[config.mk]
export PLATFORM = ihp-sg13g2
export DESIGN_NAME = ram8x8_bist_flat
export DESIGN_NICKNAME = d
export VERILOG_FILES = /design/src/rtl/ram8x8_bist_if.sv /design/src/rtl/ram8x8_bist.sv /design/src/flat_wrapper.sv
export SDC_FILE = /design/constraint.sdc
export NUM_CORES = 1
export LEC_CHECK = 0
export ABC_CLOCK_PERIOD_IN_PS = 2470
export BUFFER_PORTS_ARGS = -buffer_cell sg13g2_buf_2
export CAP_MARGIN = 5
export CELL_PAD_IN_SITES_DETAIL_PLACEMENT = 2
export CELL_PAD_IN_SITES_GLOBAL_PLACEMENT = 2
export CORE_UTILIZATION = 38
export CTS_CLUSTER_SIZE = 6
export DETAILED_ROUTE_END_ITERATION = 8
export PLACE_DENSITY_LB_ADDON = 0.1
export SLEW_MARGIN = 10
export SYNTH_ARGS = -nofsm -noshare
export SYNTH_HDL_FRONTEND = slang
export SYNTH_SLANG_ARGS = --single-unit
export TNS_END_PERCENT = 100
[constraint.sdc]
create_clock -name clk -period 2.47 [get_ports clk]
set_clock_uncertainty 0.05 [all_clocks]
set_input_delay 0.494 -clock clk [delete_from_list [all_inputs] [get_ports clk]]
set_output_delay 0.494 -clock clk [all_outputs]
set_load 0.01 [all_outputs]
[src/rtl/ram8x8_bist_if.sv]
// RAM port bundle between the March C- BIST controller and the register-file RAM.
// master: drives write data, address and write enable; samples read data.
// slave: RAM side; returns read data combinationally from ram_addr.
interface ram8x8_bist_if #(
  parameter int ADDR_W = 3,
  parameter int DATA_W = 8
);
  logic [DATA_W-1:0] ram_d;
  logic [ADDR_W-1:0] ram_addr;
  logic              ram_we;
  logic [DATA_W-1:0] ram_q;

  modport master (output ram_d, output ram_addr, output ram_we, input ram_q);
  modport slave  (input ram_d, input ram_addr, input ram_we, output ram_q);
endinterface

[src/rtl/ram8x8_bist.sv]
// March C- BIST controller for the 8x8 register-file RAM; one march operation per cycle.
// Ports: clk/rst_n, start (level run request, taken in IDLE), busy/done/pass status,
// err_cnt/fail_addr/fail_elem diagnostics, ram (master side of the RAM port).
module ram8x8_bist #(
  parameter int ADDR_W = 3,
  parameter int DATA_W = 8,
  parameter int ERR_W  = 4
) (
  input  logic              clk,
  input  logic              rst_n,
  input  logic              start,
  output logic              busy,
  output logic              done,
  output logic              pass,
  output logic [ERR_W-1:0]  err_cnt,
  output logic [ADDR_W-1:0] fail_addr,
  output logic [2:0]        fail_elem,
  ram8x8_bist_if.master     ram
);

  typedef enum logic [1:0] {IDLE, RUN, DONE} state_t;

  localparam logic [ADDR_W-1:0] ADDR_MAX = '1;
  localparam logic [ERR_W-1:0]  ERR_MAX  = '1;

  state_t      state;
  logic [2:0]  elem;   // current march element 0..5
  logic        phase;  // 0: read slot, 1: write slot of a two-operation element

  logic              is_down;
  logic              two_op;
  logic [ADDR_W-1:0] last_addr;
  logic              rd_mismatch;
  logic              last_op;
  logic [2:0]        nxt_elem;
  logic              nxt_phase;
  logic [ADDR_W-1:0] nxt_addr;
  logic              nxt_we;
  logic              nxt_bg;
  logic              nxt_one_bg;
  logic [ERR_W-1:0]  err_nxt;

  always_comb begin
    is_down   = (elem == 3'd3) || (elem == 3'd4);
    two_op    = (elem != 3'd0) && (elem != 3'd5);
    last_addr = is_down ? '0 : ADDR_MAX;
    // During a read, ram_d carries the expected value, so it doubles as the reference.
    rd_mismatch = !ram.ram_we && (ram.ram_q != ram.ram_d);
    last_op     = (elem == 3'd5) && (ram.ram_addr == ADDR_MAX);
    err_nxt     = (rd_mismatch && (err_cnt != ERR_MAX)) ? err_cnt + 1'b1 : err_cnt;

    nxt_elem  = elem;
    nxt_phase = 1'b0;
    nxt_addr  = ram.ram_addr;
    if (two_op && !phase) begin
      nxt_phase = 1'b1;
    end else if (ram.ram_addr == last_addr) begin
      nxt_elem = elem + 3'd1;
      nxt_addr = ((nxt_elem == 3'd3) || (nxt_elem == 3'd4)) ? ADDR_MAX : '0;
    end else begin
      nxt_addr = is_down ? ram.ram_addr - 1'b1 : ram.ram_addr + 1'b1;
    end

    // Elements 2 and 4 read the all-ones background and write zeros back;
    // elements 1 and 3 do the opposite. Element 0 only writes 0, element 5 only reads 0.
    nxt_one_bg = (nxt_elem == 3'd2) || (nxt_elem == 3'd4);
    if (nxt_elem == 3'd0) begin
      nxt_we = 1'b1;
      nxt_bg = 1'b0;
    end else if (nxt_elem == 3'd5) begin
      nxt_we = 1'b0;
      nxt_bg = 1'b0;
    end else begin
      nxt_we = nxt_phase;
      nxt_bg = nxt_phase ? !nxt_one_bg : nxt_one_bg;
    end
  end

  always_ff @(posedge clk or negedge rst_n) begin
    if (!rst_n) begin
      state        <= IDLE;
      elem         <= 3'd0;
      phase        <= 1'b0;
      busy         <= 1'b0;
      done         <= 1'b0;
      pass         <= 1'b0;
      err_cnt      <= '0;
      fail_addr    <= '0;
      fail_elem    <= 3'd0;
      ram.ram_d    <= '0;
      ram.ram_addr <= '0;
      ram.ram_we   <= 1'b0;
    end else begin
      case (state)
        IDLE: begin
          done <= 1'b0;
          if (start) begin
            state        <= RUN;
            busy         <= 1'b1;
            pass         <= 1'b0;
            err_cnt      <= '0;
            fail_addr    <= '0;
            fail_elem    <= 3'd0;
            elem         <= 3'd0;
            phase        <= 1'b0;
            ram.ram_addr <= '0;
            ram.ram_we   <= 1'b1;
            ram.ram_d    <= '0;
          end
        end
        RUN: begin
          err_cnt <= err_nxt;
          // err_cnt never wraps, so zero means no mismatch seen yet in this run.
          if (rd_mismatch && (err_cnt == '0)) begin
            fail_addr <= ram.ram_addr;
            fail_elem <= elem;
          end
          if (last_op) begin
            state        <= DONE;
            busy         <= 1'b0;
            done         <= 1'b1;
            pass         <= (err_nxt == '0);
            ram.ram_we   <= 1'b0;
            ram.ram_d    <= '0;
            ram.ram_addr <= '0;
          end else begin
            elem         <= nxt_elem;
            phase        <= nxt_phase;
            ram.ram_addr <= nxt_addr;
            ram.ram_we   <= nxt_we;
            ram.ram_d    <= {DATA_W{nxt_bg}};
          end
        end
        DONE: begin
          done  <= 1'b0;
          state <= IDLE;
        end
        default: state <= IDLE;
      endcase
    end
  end

endmodule

[src/flat_wrapper.sv]
// flat-port wrapper written by rule: the top's interface ports become plain ports
module ram8x8_bist_flat 
#(
  parameter int ADDR_W = 3,
  parameter int DATA_W = 8,
  parameter int ERR_W  = 4
)
  (clk, rst_n, start, busy, done, pass, err_cnt, fail_addr, fail_elem, ram_ram_d, ram_ram_addr, ram_ram_we, ram_ram_q);
  ram8x8_bist_if #(.ADDR_W(ADDR_W), .DATA_W(DATA_W)) ram_i ();
  input  logic clk;
  input  logic rst_n;
  input  logic start;
  output logic busy;
  output logic done;
  output logic pass;
  output logic [ERR_W-1:0] err_cnt;
  output logic [ADDR_W-1:0] fail_addr;
  output logic [2:0] fail_elem;
  output wire logic [$bits(ram_i.ram_d)-1:0] ram_ram_d;
  output wire logic [$bits(ram_i.ram_addr)-1:0] ram_ram_addr;
  output wire logic [$bits(ram_i.ram_we)-1:0] ram_ram_we;
  input wire logic [$bits(ram_i.ram_q)-1:0] ram_ram_q;
  assign ram_ram_d = ram_i.ram_d;
  assign ram_ram_addr = ram_i.ram_addr;
  assign ram_ram_we = ram_i.ram_we;
  assign ram_i.ram_q = ram_ram_q;
  ram8x8_bist #(.ADDR_W(ADDR_W), .DATA_W(DATA_W), .ERR_W(ERR_W)) u_core (.clk(clk), .rst_n(rst_n), .start(start), .busy(busy), .done(done), .pass(pass), .err_cnt(err_cnt), .fail_addr(fail_addr), .fail_elem(fail_elem), .ram(ram_i));
endmodule
; Word level (Yosys, flattened, before mapping)
; Cells that the tools add are included.
[totals]
out_inout_bits = 25
regBits = 31
[op_classes]
add_sub_neg = 4
n_mux = 43
n_reduce_logical = 27
n_eq_ne = 20
[ops]
columns = operator, n
row1 = 3-bit two-way mux, 12
row2 = 3-bit case mux with 2 select lines, 4
row3 = "3-bit equality test, second input constant", 6
row4 = 8-bit two-way mux, 2
row5 = 8-bit case mux with 2 select lines, 1
row6 = 1-bit two-way mux, 13
row7 = 3-bit AND reduction, 4
row8 = 1-bit case mux with 2 select lines, 5
row9 = "3-bit by 2-bit equality test with 1-bit output, second input constant", 3
row10 = 4-bit logical NOT, 2
row11 = 4-bit two-way mux, 2
row12 = 8-bit != test, 1
row13 = 4-bit case mux with 2 select lines, 1
row14 = "3-bit by 1-bit adder with 3-bit output, second input constant", 2
row15 = 1-bit logical AND, 6
row16 = 2-bit AND reduction, 3
row17 = "4-bit by 1-bit adder with 4-bit output, second input constant", 1
row18 = 2-bit two-way mux, 2
row19 = "2-bit by 1-bit != test with 1-bit output, second input constant", 2
row20 = "2-bit != test, second input constant", 2
row21 = "4-bit != test, second input constant", 1
row22 = 2-bit case mux with 2 select lines, 1
row23 = 2-bit nonzero test, 2
row24 = 3-bit equality test, 1
row25 = 11 further kinds, 15

; Longest topological paths before layout
; Gate-level depths: netlist (run 1).
[logic_depth]
depth_word = 14
mapped_depth = 7
mapped_depth_nobuf = 5

; Worst setup path after synthesis (run 1)
; Ideal clock, no wire load.
[synth_timing]
path_kind = input port to flip-flop
from = input port ram_ram_q[1]
to = register u_core.fail_addr[2]
setup_slack_ps = 1092
path_stages = 6
t_arrival_ps = 1209
n_path_buf = 1
setup_ps = 119
path_cell_list = or4_1 -> nor4_2 -> nor3_2 -> and3_1 -> buf_4 -> mux2_1
[synth_via]
elab_chain_len = 5
[synth_lines]
columns = element, line_no
row1 = from (decl), flat_wrapper.sv:22  ; input wire logic [$bits(ram_i.ram_q)-1:0] ram_ram_q;
row2 = 8-bit != test, ram8x8_bist.sv:48  ; rd_mismatch = !ram.ram_we && (ram.ram_q != ram.ram_d);
row3 = 1-bit logical AND, ram8x8_bist.sv:48
row4 = 1-bit logical AND, ram8x8_bist.sv:114  ; if (rd_mismatch && (err_cnt == '0)) begin
row5 = 2-bit by 1-bit != test with 1-bit output (no line), -
row6 = 3-bit AND reduction (no line), -
row7 = to (signal assigned), ram8x8_bist.sv:115  ; fail_addr <= ram.ram_addr;
row8 = to (decl), ram8x8_bist.sv:16  ; output logic [ADDR_W-1:0] fail_addr,
; Every way passes these cells.
; A chain may end at the register's enable or synchronous reset.

; Final worst setup path (run 1)
[layout_timing]
from = register u_core.elem[2]
to = register u_core.elem[1]
[layout_via]
elab_chain_len = 8
word_cells_on_any_way = 17
classes_between = eq/ne: 6 / mux: 5 / reduce/logical: 6
[layout_lines]
columns = element, line_no
row1 = from (decl), ram8x8_bist.sv:27  ; logic [2:0] elem;
row2 = from (signal assigned), ram8x8_bist.sv:127  ; elem <= nxt_elem;
row3 = 3-bit by 2-bit equality test with 1-bit output or 3-bit equality test (tied branches), ram8x8_bist.sv:44  ; is_down = (elem == 3'd3) || (elem == 3'd4);
row4 = 1-bit logical OR, ram8x8_bist.sv:44
row5 = 3-bit two-way mux, ram8x8_bist.sv:46  ; last_addr = is_down ? '0 : ADDR_MAX;
row6 = 3-bit equality test, ram8x8_bist.sv:57  ; end else if (ram.ram_addr == last_addr) begin
row7 = 3-bit two-way mux, ram8x8_bist.sv:57
row8 = 3-bit two-way mux, ram8x8_bist.sv:55  ; if (two_op && !phase) begin
row9 = 3-bit two-way mux, ram8x8_bist.sv:118  ; if (last_op) begin
row10 = 3-bit case mux with 2 select lines, ram8x8_bist.sv:94  ; case (state)
; Several ways; a longest one is shown, not always the timed one. The select of a mux whose other input is x is not followed.

==> results of run 1 <==
==> per-layer routing <==
metal	vias up	wire length (µm)
Metal1	748	-
Metal2	680	3490
Metal3	13	2990
Metal4	0	107
Metal5	-	0
==> per-stage QoR <==
| step | hold slack (ps) | setup WS, ps | power [mW] | area [µm²] | cells |
|---|---|---|---|---|---|
| finish | 259 | 992 | 1.59 | 3150 | 225 |
| global route | 269 | 880 | 1.70 | 3150 | 225 |
| CTS | 262 | 976 | 1.60 | 3150 | 225 |
| detailed placement | 245 | 893 | 1.44 | 3080 | 220 |
| global placement | 236 | 953 | 1.41 | 3080 | 220 |
| floorplan | 247 | 1090 | 1.25 | 2850 | 188 |
==> critical path: cells and delay by family, from the launching register on <==
kind / cells / cell delay [ps]
buffers and inverters: 1 / 200
muxes: 1 / 170
DFF: 1 / 290
AOI/OAI and AO/OA: 2 / 240
and+or+nand+nor: 2 / 410
==> cells in the mapped netlist (2+ instances only) <==
| cell type | count |
|---|---|
| or3_1 | 2 |
| buf_1 | 13 |
| or2_1 | 2 |
| a21o_1 | 2 |
| dfrbpq_1 | 24 |
| nor3_2 | 2 |
| nor3_1 | 4 |
| nand2_1 | 10 |
| a22oi_1 | 4 |
| and2_1 | 11 |
| o21ai_1 | 18 |
| mux2_1 | 10 |
| buf_2 | 5 |
| nor2b_1 | 4 |
| nor4_1 | 3 |
| inv_1 | 7 |
| nor2_1 | 9 |
| buf_8 | 3 |
| and3_1 | 3 |
| nand2b_1 | 10 |
| nand3_1 | 10 |
| xnor2_1 | 2 |
| a21oi_1 | 12 |
| a221oi_1 | 3 |
| nand4_1 | 7 |
| nand3b_1 | 3 |
==> area by class of cell <==
class	count	area [µm²]
Clock buffer	5	72.6
Sequential cell	24	1180
Inverter	7	38.1
Timing Repair Buffer	54	455
Multi-Input combinational cell	135	1410
Fill cell	484	3990
==> kinds of logic after synthesis <==
group           after synthesis  synth area share
mux                          10            0.0637
xor+xnor                      2            0.0102
compound gates               40             0.140
flops                        24             0.412
simple gates                 83             0.281
buf+inv                      29            0.0923
==> sequential cells by signal (all words and copies together), names as in the netlist, 2 cells and up <==
| signal | count |
|---|---|
| u_core.ram.ram_addr | 3 |
| u_core.elem | 3 |
| u_core.state | 2 |
| u_core.err_cnt | 4 |
| u_core.fail_addr | 3 |
| u_core.fail_elem | 3 |
==> report_power, final <==
group | switching [mW] | internal [mW]
combinational | 0.354 | 0.292
clock | 0.0834 | 0.0747
sequential | 0.0917 | 0.692
total | 0.529 | 1.06
==> worst paths after layout <==
path	startpoint	end	slack (ps)	cells past startpoint
max	u_core.elem[2]	u_core.elem[1]	990	6
min	u_core.pass	u_core.pass	260	2
max reg2reg	u_core.elem[2]	u_core.elem[1]	990	6
min reg2reg	u_core.pass	u_core.pass	260	2
max in group asynchronous	rst_n	u_core.state[1]	1380	3
min in group asynchronous	rst_n	u_core.pass	430	1
==> impl_metrics.tcl, run 1 <==
set metrics [dict create \
    status "finished, final reports clean" \
    worstSetupPathType "flop to flop" \
    period_needed_ps 1480 \
    syn-instance-count 188 \
    synth-main-ff-cell "dfrbpq_1" \
    power_density_nw_per_um2 503 \
    hold_path.class "flop to flop" \
    postCtsHoldBufs 0 \
    crit_arrival_ps 1510 \
    worstSkewPairLatency_ps 190 \
    yosys.cell_types.count 31 \
    grt.metal2_usage 0.156 \
    ir_worst_vdd_v 0.00346 \
    grt_pass1_wl_um 10400 \
    via_count 1441 \
    yosysTopAreaCell "dfrbpq_1" \
    slew_headroom 0.853 \
    antenna_found_initial 0 \
    drtIter0Drc 41 \
    worstPathRequired_ps 2500 \
    postCtsSetupRepairBufs 0 \
    grt_pass1_vias 1550 \
    max_freq_mhz 676 \
    setup_violations 0 \
    drt_wl_total_um 6590 \
    firstDrtPassIters 4 \
    post-route-period-util 0.599 \
    final_util 0.441 \
    tritoncts "built" \
    ys_ff_latch 24 \
    rsz0062_at_grt "no" \
    syn_area_um2 2850 \
    drv_fanout 0 \
    clock_sinks 24 \
    cts_buffers 5 \
    dieArea_um2 14800 \
    ioPinCount 36 \
    busiest_layer "Metal2" \
    final_common_cell "buf_2" \
    viasPerCell 6.40 \
    p_leak_nw 256 \
    ys.warnings.count 1 \
    cp_slowest_stage_delay_ps 290 \
    path_clk_slew_ps 50 \
    synth_area_leaders "dfrbpq_1 41%, mux2_1 6.4%, o21ai_1 5.7%" \
    tns_ps 0 \
    grtUsagemetal4 0.00289 \
    drc 0 \
    io_buffers 35 \
    layout.nets 238 \
    num_rows 22 \
    track_usage 0.0626 \
    gp_congestion 0.475 \
    ctsResizeCount 0 \
    cp-start-kind "flop" \
    synth_top_area_share 0.412 \
    drive_above_1_share 0.200 \
    hold_violations 0 \
    design.core.area_um2 7150 \
    ant_nets 0 \
    grt_use_metal3 0.0987 \
    die_y_um 122 \
    nWellTaps 0 \
    htreeDepth 2 \
    cts_max_path_buffers 2 \
    cp_slowest_cell "dfrbpq_1" \
    syn-num-nets 199 \
    clockRootBuffer "buf_4" \
    cap_violations 0 \
    wire_per_inst_um 29.3 \
    start_util 0.399 \
    finalMaxSlewViolations 0 \
    dp_hpwl_um 5320 \
    gr-total-overflow 0 \
    crit_fanout 8 \
    worstSetupEndpointType "flop" \
    n_antenna_cell 0 \
    final_cell_mix "35 x buf_2, 24 x dfrbpq_1, 19 x buf_1, 18 x o21ai_1, 12 x a21oi_1" \
    tightest_slew_ps 368 \
    syn_to_final_growth_pct 10.6 \
    avgSynthCellArea_um2 15.2 \
    worstPathCellList "buf_1 > nor2b_2 > a21oi_2 > o21ai_1 > nand4_1 > mux2_1" \
    dieWidth_um 122 \
    seq_area_frac_synth 0.412 \
    grt_max_degree 9 \
]
Power figures use the tool's default switching activity.
==> run 2: changes to the inputs <==
--- a/config.mk
+++ b/config.mk
@@ -5,12 +5,12 @@
 export SDC_FILE = /design/constraint.sdc
 export NUM_CORES = 1
 export LEC_CHECK = 0
-export ABC_CLOCK_PERIOD_IN_PS = 2470
+export ABC_CLOCK_PERIOD_IN_PS = 1200
 export BUFFER_PORTS_ARGS = -buffer_cell sg13g2_buf_2
 export CAP_MARGIN = 5
 export CELL_PAD_IN_SITES_DETAIL_PLACEMENT = 2
 export CELL_PAD_IN_SITES_GLOBAL_PLACEMENT = 2
-export CORE_UTILIZATION = 38
+export CORE_UTILIZATION = 32
 export CTS_CLUSTER_SIZE = 6
 export DETAILED_ROUTE_END_ITERATION = 8
 export PLACE_DENSITY_LB_ADDON = 0.1
==> constraint.sdc (replaced) <==
create_clock -name clk -period 1.2 [get_ports clk]
set_clock_uncertainty 0.05 [all_clocks]
set_input_delay 0.24 -clock clk [delete_from_list [all_inputs] [get_ports clk]]
set_output_delay 0.24 -clock clk [all_outputs]
set_load 0.01 [all_outputs]
==> impl_metrics.tcl, run 2 (synthesis results as in run 1) <==
set metrics [dict create \
    drtIter0Drc 66 \
    internal_power_mw 2.32 \
    worstSkewPairLatency_ps 200 \
    hold_violations 0 \
    cp-start-kind "flop" \
    power_density_nw_per_um2 1010 \
    antenna_found_initial 0 \
    die_y_um 129 \
    via_count 1559 \
    slew_headroom 0.909 \
    final_cell_mix "42 x buf_2, 40 x buf_1, 18 x o21ai_1, 16 x dfrbpq_1" \
    finalMaxSlewViolations 0 \
    power_frac_seq 0.461 \
    placed_area_um2 3270 \
    cap_violations 0 \
    layout.nets 269 \
    crit_family "simple AND/OR/NAND/NOR gates" \
    gr-total-overflow 0 \
    gp_congestion 0.495 \
    combPwrFrac 0.444 \
    worstPathRequired_ps 1210 \
    drive_above_1_share 0.277 \
    htreeDepth 2 \
    power_switching_mw 1.18 \
    largest_reg_flops 4 \
    num_rows 24 \
    final_common_cell "buf_2" \
    tightest_slew_ps 227 \
    design.core.area_um2 8530 \
    swShare 0.337 \
    grt_pass1_vias 1745 \
    pre_cts_ws_ps -79.4 \
    crit_fanout 5 \
    final_util 0.406 \
    finalInstanceArea_um2 3470 \
    worstPathCellList "or4_1 > nor4_2 > nor3_2 > buf_2 > buf_4 > nand3b_1 > o21ai_1" \
    cp_slowest_stage_delay_ps 200 \
    n_antenna_cell 0 \
    clkPwrFrac 0.096 \
    clockRootBuffer "buf_4" \
    p_leak_nw 322 \
    start_util 0.334 \
    rsz0062_at_grt "yes" \
    drv_fanout 0 \
    stdcell_count 256 \
    drc 0 \
    wire_per_inst_um 28.6 \
    grt_pass1_wl_um 11400 \
    clock_sinks 24 \
    postCtsHoldBufs 0 \
    ant_nets 0 \
    track_usage 0.0609 \
    worstSetupEndpointType "flop" \
    status "finished, final reports clean" \
    nWellTaps 0 \
    firstDrtPassIters 4 \
    hold_path.class "input pin to async pin" \
    ioPinCount 36 \
    dp_hpwl_um 5870 \
    period_needed_ps 1140 \
    cts_buffers 5 \
    dieArea_um2 16700 \
    viasPerCell 6.09 \
    post-route-period-util 0.951 \
    crit_arrival_ps 1150 \
    worstSetupPathType "flop to flop" \
    drt_wl_total_um 7320 \
    max_freq_mhz 877 \
    cp_slowest_cell "dfrbpq_2" \
    hold_slack_ps 236 \
    worst_slack_ps 59.1 \
    tns_ps 0 \
    setup_violations 0 \
    dieWidth_um 129 \
    ir_worst_vdd_v 0.00552 \
    total_power_mw 3.49 \
    dp_cells 244 \
    cts_max_path_buffers 2 \
    syn_to_final_growth_pct 21.7 \
    grt_max_degree 9 \
    tritoncts "built" \
    path_clk_slew_ps 50 \
    largest_register "u_core.err_cnt" \
    fillers 606 \
    io_buffers 35 \
    path_buf_inv 2 \
]
-- run 2: worst paths after layout --
path,start,to,cells after the start,slack (ps)
max,u_core.ram.ram_d[6],u_core.pass,7,60
min,rst_n,u_core.err_cnt[3],1,240
max reg2reg,u_core.ram.ram_d[6],u_core.pass,7,60
min reg2reg,u_core.pass,u_core.pass,2,260
max in group asynchronous,rst_n,u_core.fail_elem[0],2,560
min in group clk,u_core.pass,u_core.pass,2,260
-- run 2: layout make-up --
cell class	instances	area [µm²]	area share
inverters	7	38.1	0.0110
repair buffers	85	715	0.206
multi-input cells	135	1450	0.419
clock buffers	5	72.6	0.0209
flip-flops and latches	24	1190	0.343
-- run 2: power by group through the flow --
stage / Combinational (mW) / Clock, mW / Sequential [mW]
6_report: 1.55 / 0.335 / 1.61
4_1_cts: 1.50 / 0.339 / 1.60
2_1_floorplan: 0.977 / 0 / 1.59
3_5_place_dp: 1.49 / 0 / 1.60
3_3_place_gp: 1.43 / 0 / 1.60
5_1_grt: 1.74 / 0.375 / 1.65
-- run 2: metal layers --
layer	track usage	wire, µm	up-vias
Metal3	0.101	3370	6
Metal4	0	12	0
Metal5	0	0	-
Metal1	-	-	811
Metal2	0.148	3940	742
-- run 2: what timing repair did --
item / CTS / global route
setup buffers: 0 / 7
pin swaps: 0 / 8
resized for setup: 2 / 18
setup endpoints to repair: 3 / 21
==> run 3: changes to the inputs <==
--- a/config.mk
+++ b/config.mk
@@ -5,7 +5,7 @@
 export SDC_FILE = /design/constraint.sdc
 export NUM_CORES = 1
 export LEC_CHECK = 0
-export ABC_CLOCK_PERIOD_IN_PS = 1200
+export ABC_CLOCK_PERIOD_IN_PS = 1000
 export BUFFER_PORTS_ARGS = -buffer_cell sg13g2_buf_2
 export CAP_MARGIN = 5
 export CELL_PAD_IN_SITES_DETAIL_PLACEMENT = 2
==> constraint.sdc (replaced) <==
create_clock -name clk -period 1 [get_ports clk]
set_clock_uncertainty 0.05 [all_clocks]
set_input_delay 0.2 -clock clk [delete_from_list [all_inputs] [get_ports clk]]
set_output_delay 0.2 -clock clk [all_outputs]
set_load 0.01 [all_outputs]
==> impl_metrics.tcl, run 3 (synthesis results as in run 1) <==
set metrics [dict create \
    status "finished with violations" \
    violations "negative setup slack" \
    worstSetupEndpointType "flop" \
    finalInstanceArea_um2 3860 \
    grt_max_degree 9 \
    hold_violations 0 \
    dp_cells 260 \
    ant_nets 0 \
    drv_fanout 0 \
    setup_violations 21 \
    stdcell_count 282 \
    drt_wl_total_um 7690 \
    start_util 0.334 \
    firstDrtPassIters 4 \
    cts_max_path_buffers 2 \
    worstSkewPairLatency_ps 200 \
    die_y_um 129 \
    viasPerCell 5.91 \
    dieArea_um2 16700 \
    crit_arrival_ps 1180 \
    finalMaxSlewViolations 0 \
    hold_path.class "input pin to async pin" \
    via_count 1666 \
    power_density_nw_per_um2 1220 \
    largest_reg_flops 4 \
    gr-total-overflow 0 \
    worst_slack_ps -144 \
    tritoncts "built" \
    clock_sinks 24 \
    ir_worst_vdd_v 0.0111 \
    track_usage 0.0651 \
    p_leak_nw 309 \
    drc 0 \
    dp_hpwl_um 6100 \
    worstPathRequired_ps 1040 \
    drtIter0Drc 96 \
    wire_per_inst_um 27.3 \
    dieWidth_um 129 \
    antenna_found_initial 0 \
    cap_violations 0 \
    gp_congestion 0.490 \
    placed_area_um2 3450 \
    post-route-period-util 1.14 \
    num_rows 24 \
    grt_pass1_vias 1833 \
    postCtsHoldBufs 0 \
    cts_buffers 5 \
    final_common_cell "buf_2" \
    slew_headroom 0.928 \
    rsz0062_at_grt "yes" \
    path_clk_slew_ps 50 \
    io_buffers 35 \
    cp-start-kind "flop" \
    design.core.area_um2 8530 \
    clockRootBuffer "buf_4" \
    syn_to_final_growth_pct 35.3 \
    worstSetupPathType "flop to flop" \
    nWellTaps 0 \
    final_cell_mix "55 x buf_2, 45 x buf_1, 18 x o21ai_1, 15 x dfrbpq_1, 11 x and2_1" \
    total_power_mw 4.70 \
    tightest_slew_ps 180 \
    largest_register "u_core.err_cnt" \
    n_antenna_cell 0 \
    drive_above_1_share 0.355 \
    htreeDepth 2 \
    max_freq_mhz 874 \
    ioPinCount 36 \
    period_needed_ps 1140 \
    layout.nets 292 \
    crit_fanout 5 \
    grt_pass1_wl_um 11900 \
]
## run 3: cell types whose count changed in the layout (fill, tap and decap cells not counted), moves of 2 or more
| cell | previous run | this run |
|---|---|---|
| buf_2 | 42 | 55 |
| a21oi_2 | 2 | 4 |
| buf_1 | 40 | 45 |
| buf_8 | 0 | 8 |
| nand2b_2 | 0 | 2 |
| a21oi_1 | 11 | 9 |
| nand2b_1 | 10 | 8 |
## run 3: what timing repair did
action | in CTS | in global routing
endpoints found under the setup margin | 26 | 32
pin swaps | 20 | 21
setup buffers | 10 | 7
gates cloned | 0 | 0
gates resized for setup | 27 | 18
## run 3: power by group
part,switching (mW),internal [mW]
clock network,0.225,0.218
registers,0.182,1.73
logic,1.13,1.21
## run 3: critical path, stage by stage, from the launching register on
cell and delay (ps):
dfrbpq_2 240, and3_1 170, a21oi_2 40, o21ai_1 150, nand4_1 210, mux2_1 180
## run 3: path summary, 6_finish.rpt
path	start	endpoint	slack, ps	depth (start not counted)
max in group asynchronous	rst_n	u_core.fail_elem[1]	470	2
min in group clk	start	u_core.ram.ram_we	250	3
min	rst_n	u_core.state[1]	210	1
min reg2reg	u_core.busy	u_core.busy	250	2
max	u_core.ram.ram_addr[1]	u_core.elem[1]	-140	5
max reg2reg	u_core.ram.ram_addr[1]	u_core.elem[1]	-140	5
## run 3: metrics by stage
stage | TNS (ps) | hold slack, ps | setup slack [ps] | utilization
finish | -1010 | 207 | -144 | 0.452
detailed placement | -3150 | 244 | -222 | 0.404
floorplan | -593 | 247 | -79.4 | -
global route | -2800 | 201 | -203 | 0.452
CTS | -919 | 198 | -79.4 | 0.434
global placement | -2360 | 242 | -179 | 0.404
## run 3: per-layer routing
metal,wire [µm],vias up,GRT usage,part of all wire
Metal2,4110,797,0.164,0.53
Metal4,63,0,0,0.0082
Metal1,-,857,-,-
Metal5,0,-,0,0
Metal3,3520,12,0.103,0.46
## run 3: cell type report
class / count / area, µm²
fillers: 584 / 4680
multi-input cells: 135 / 1500
flip-flops and latches: 24 / 1190
repair buffers: 108 / 1040
clock buffers: 8 / 94.3
inverters: 7 / 38.1
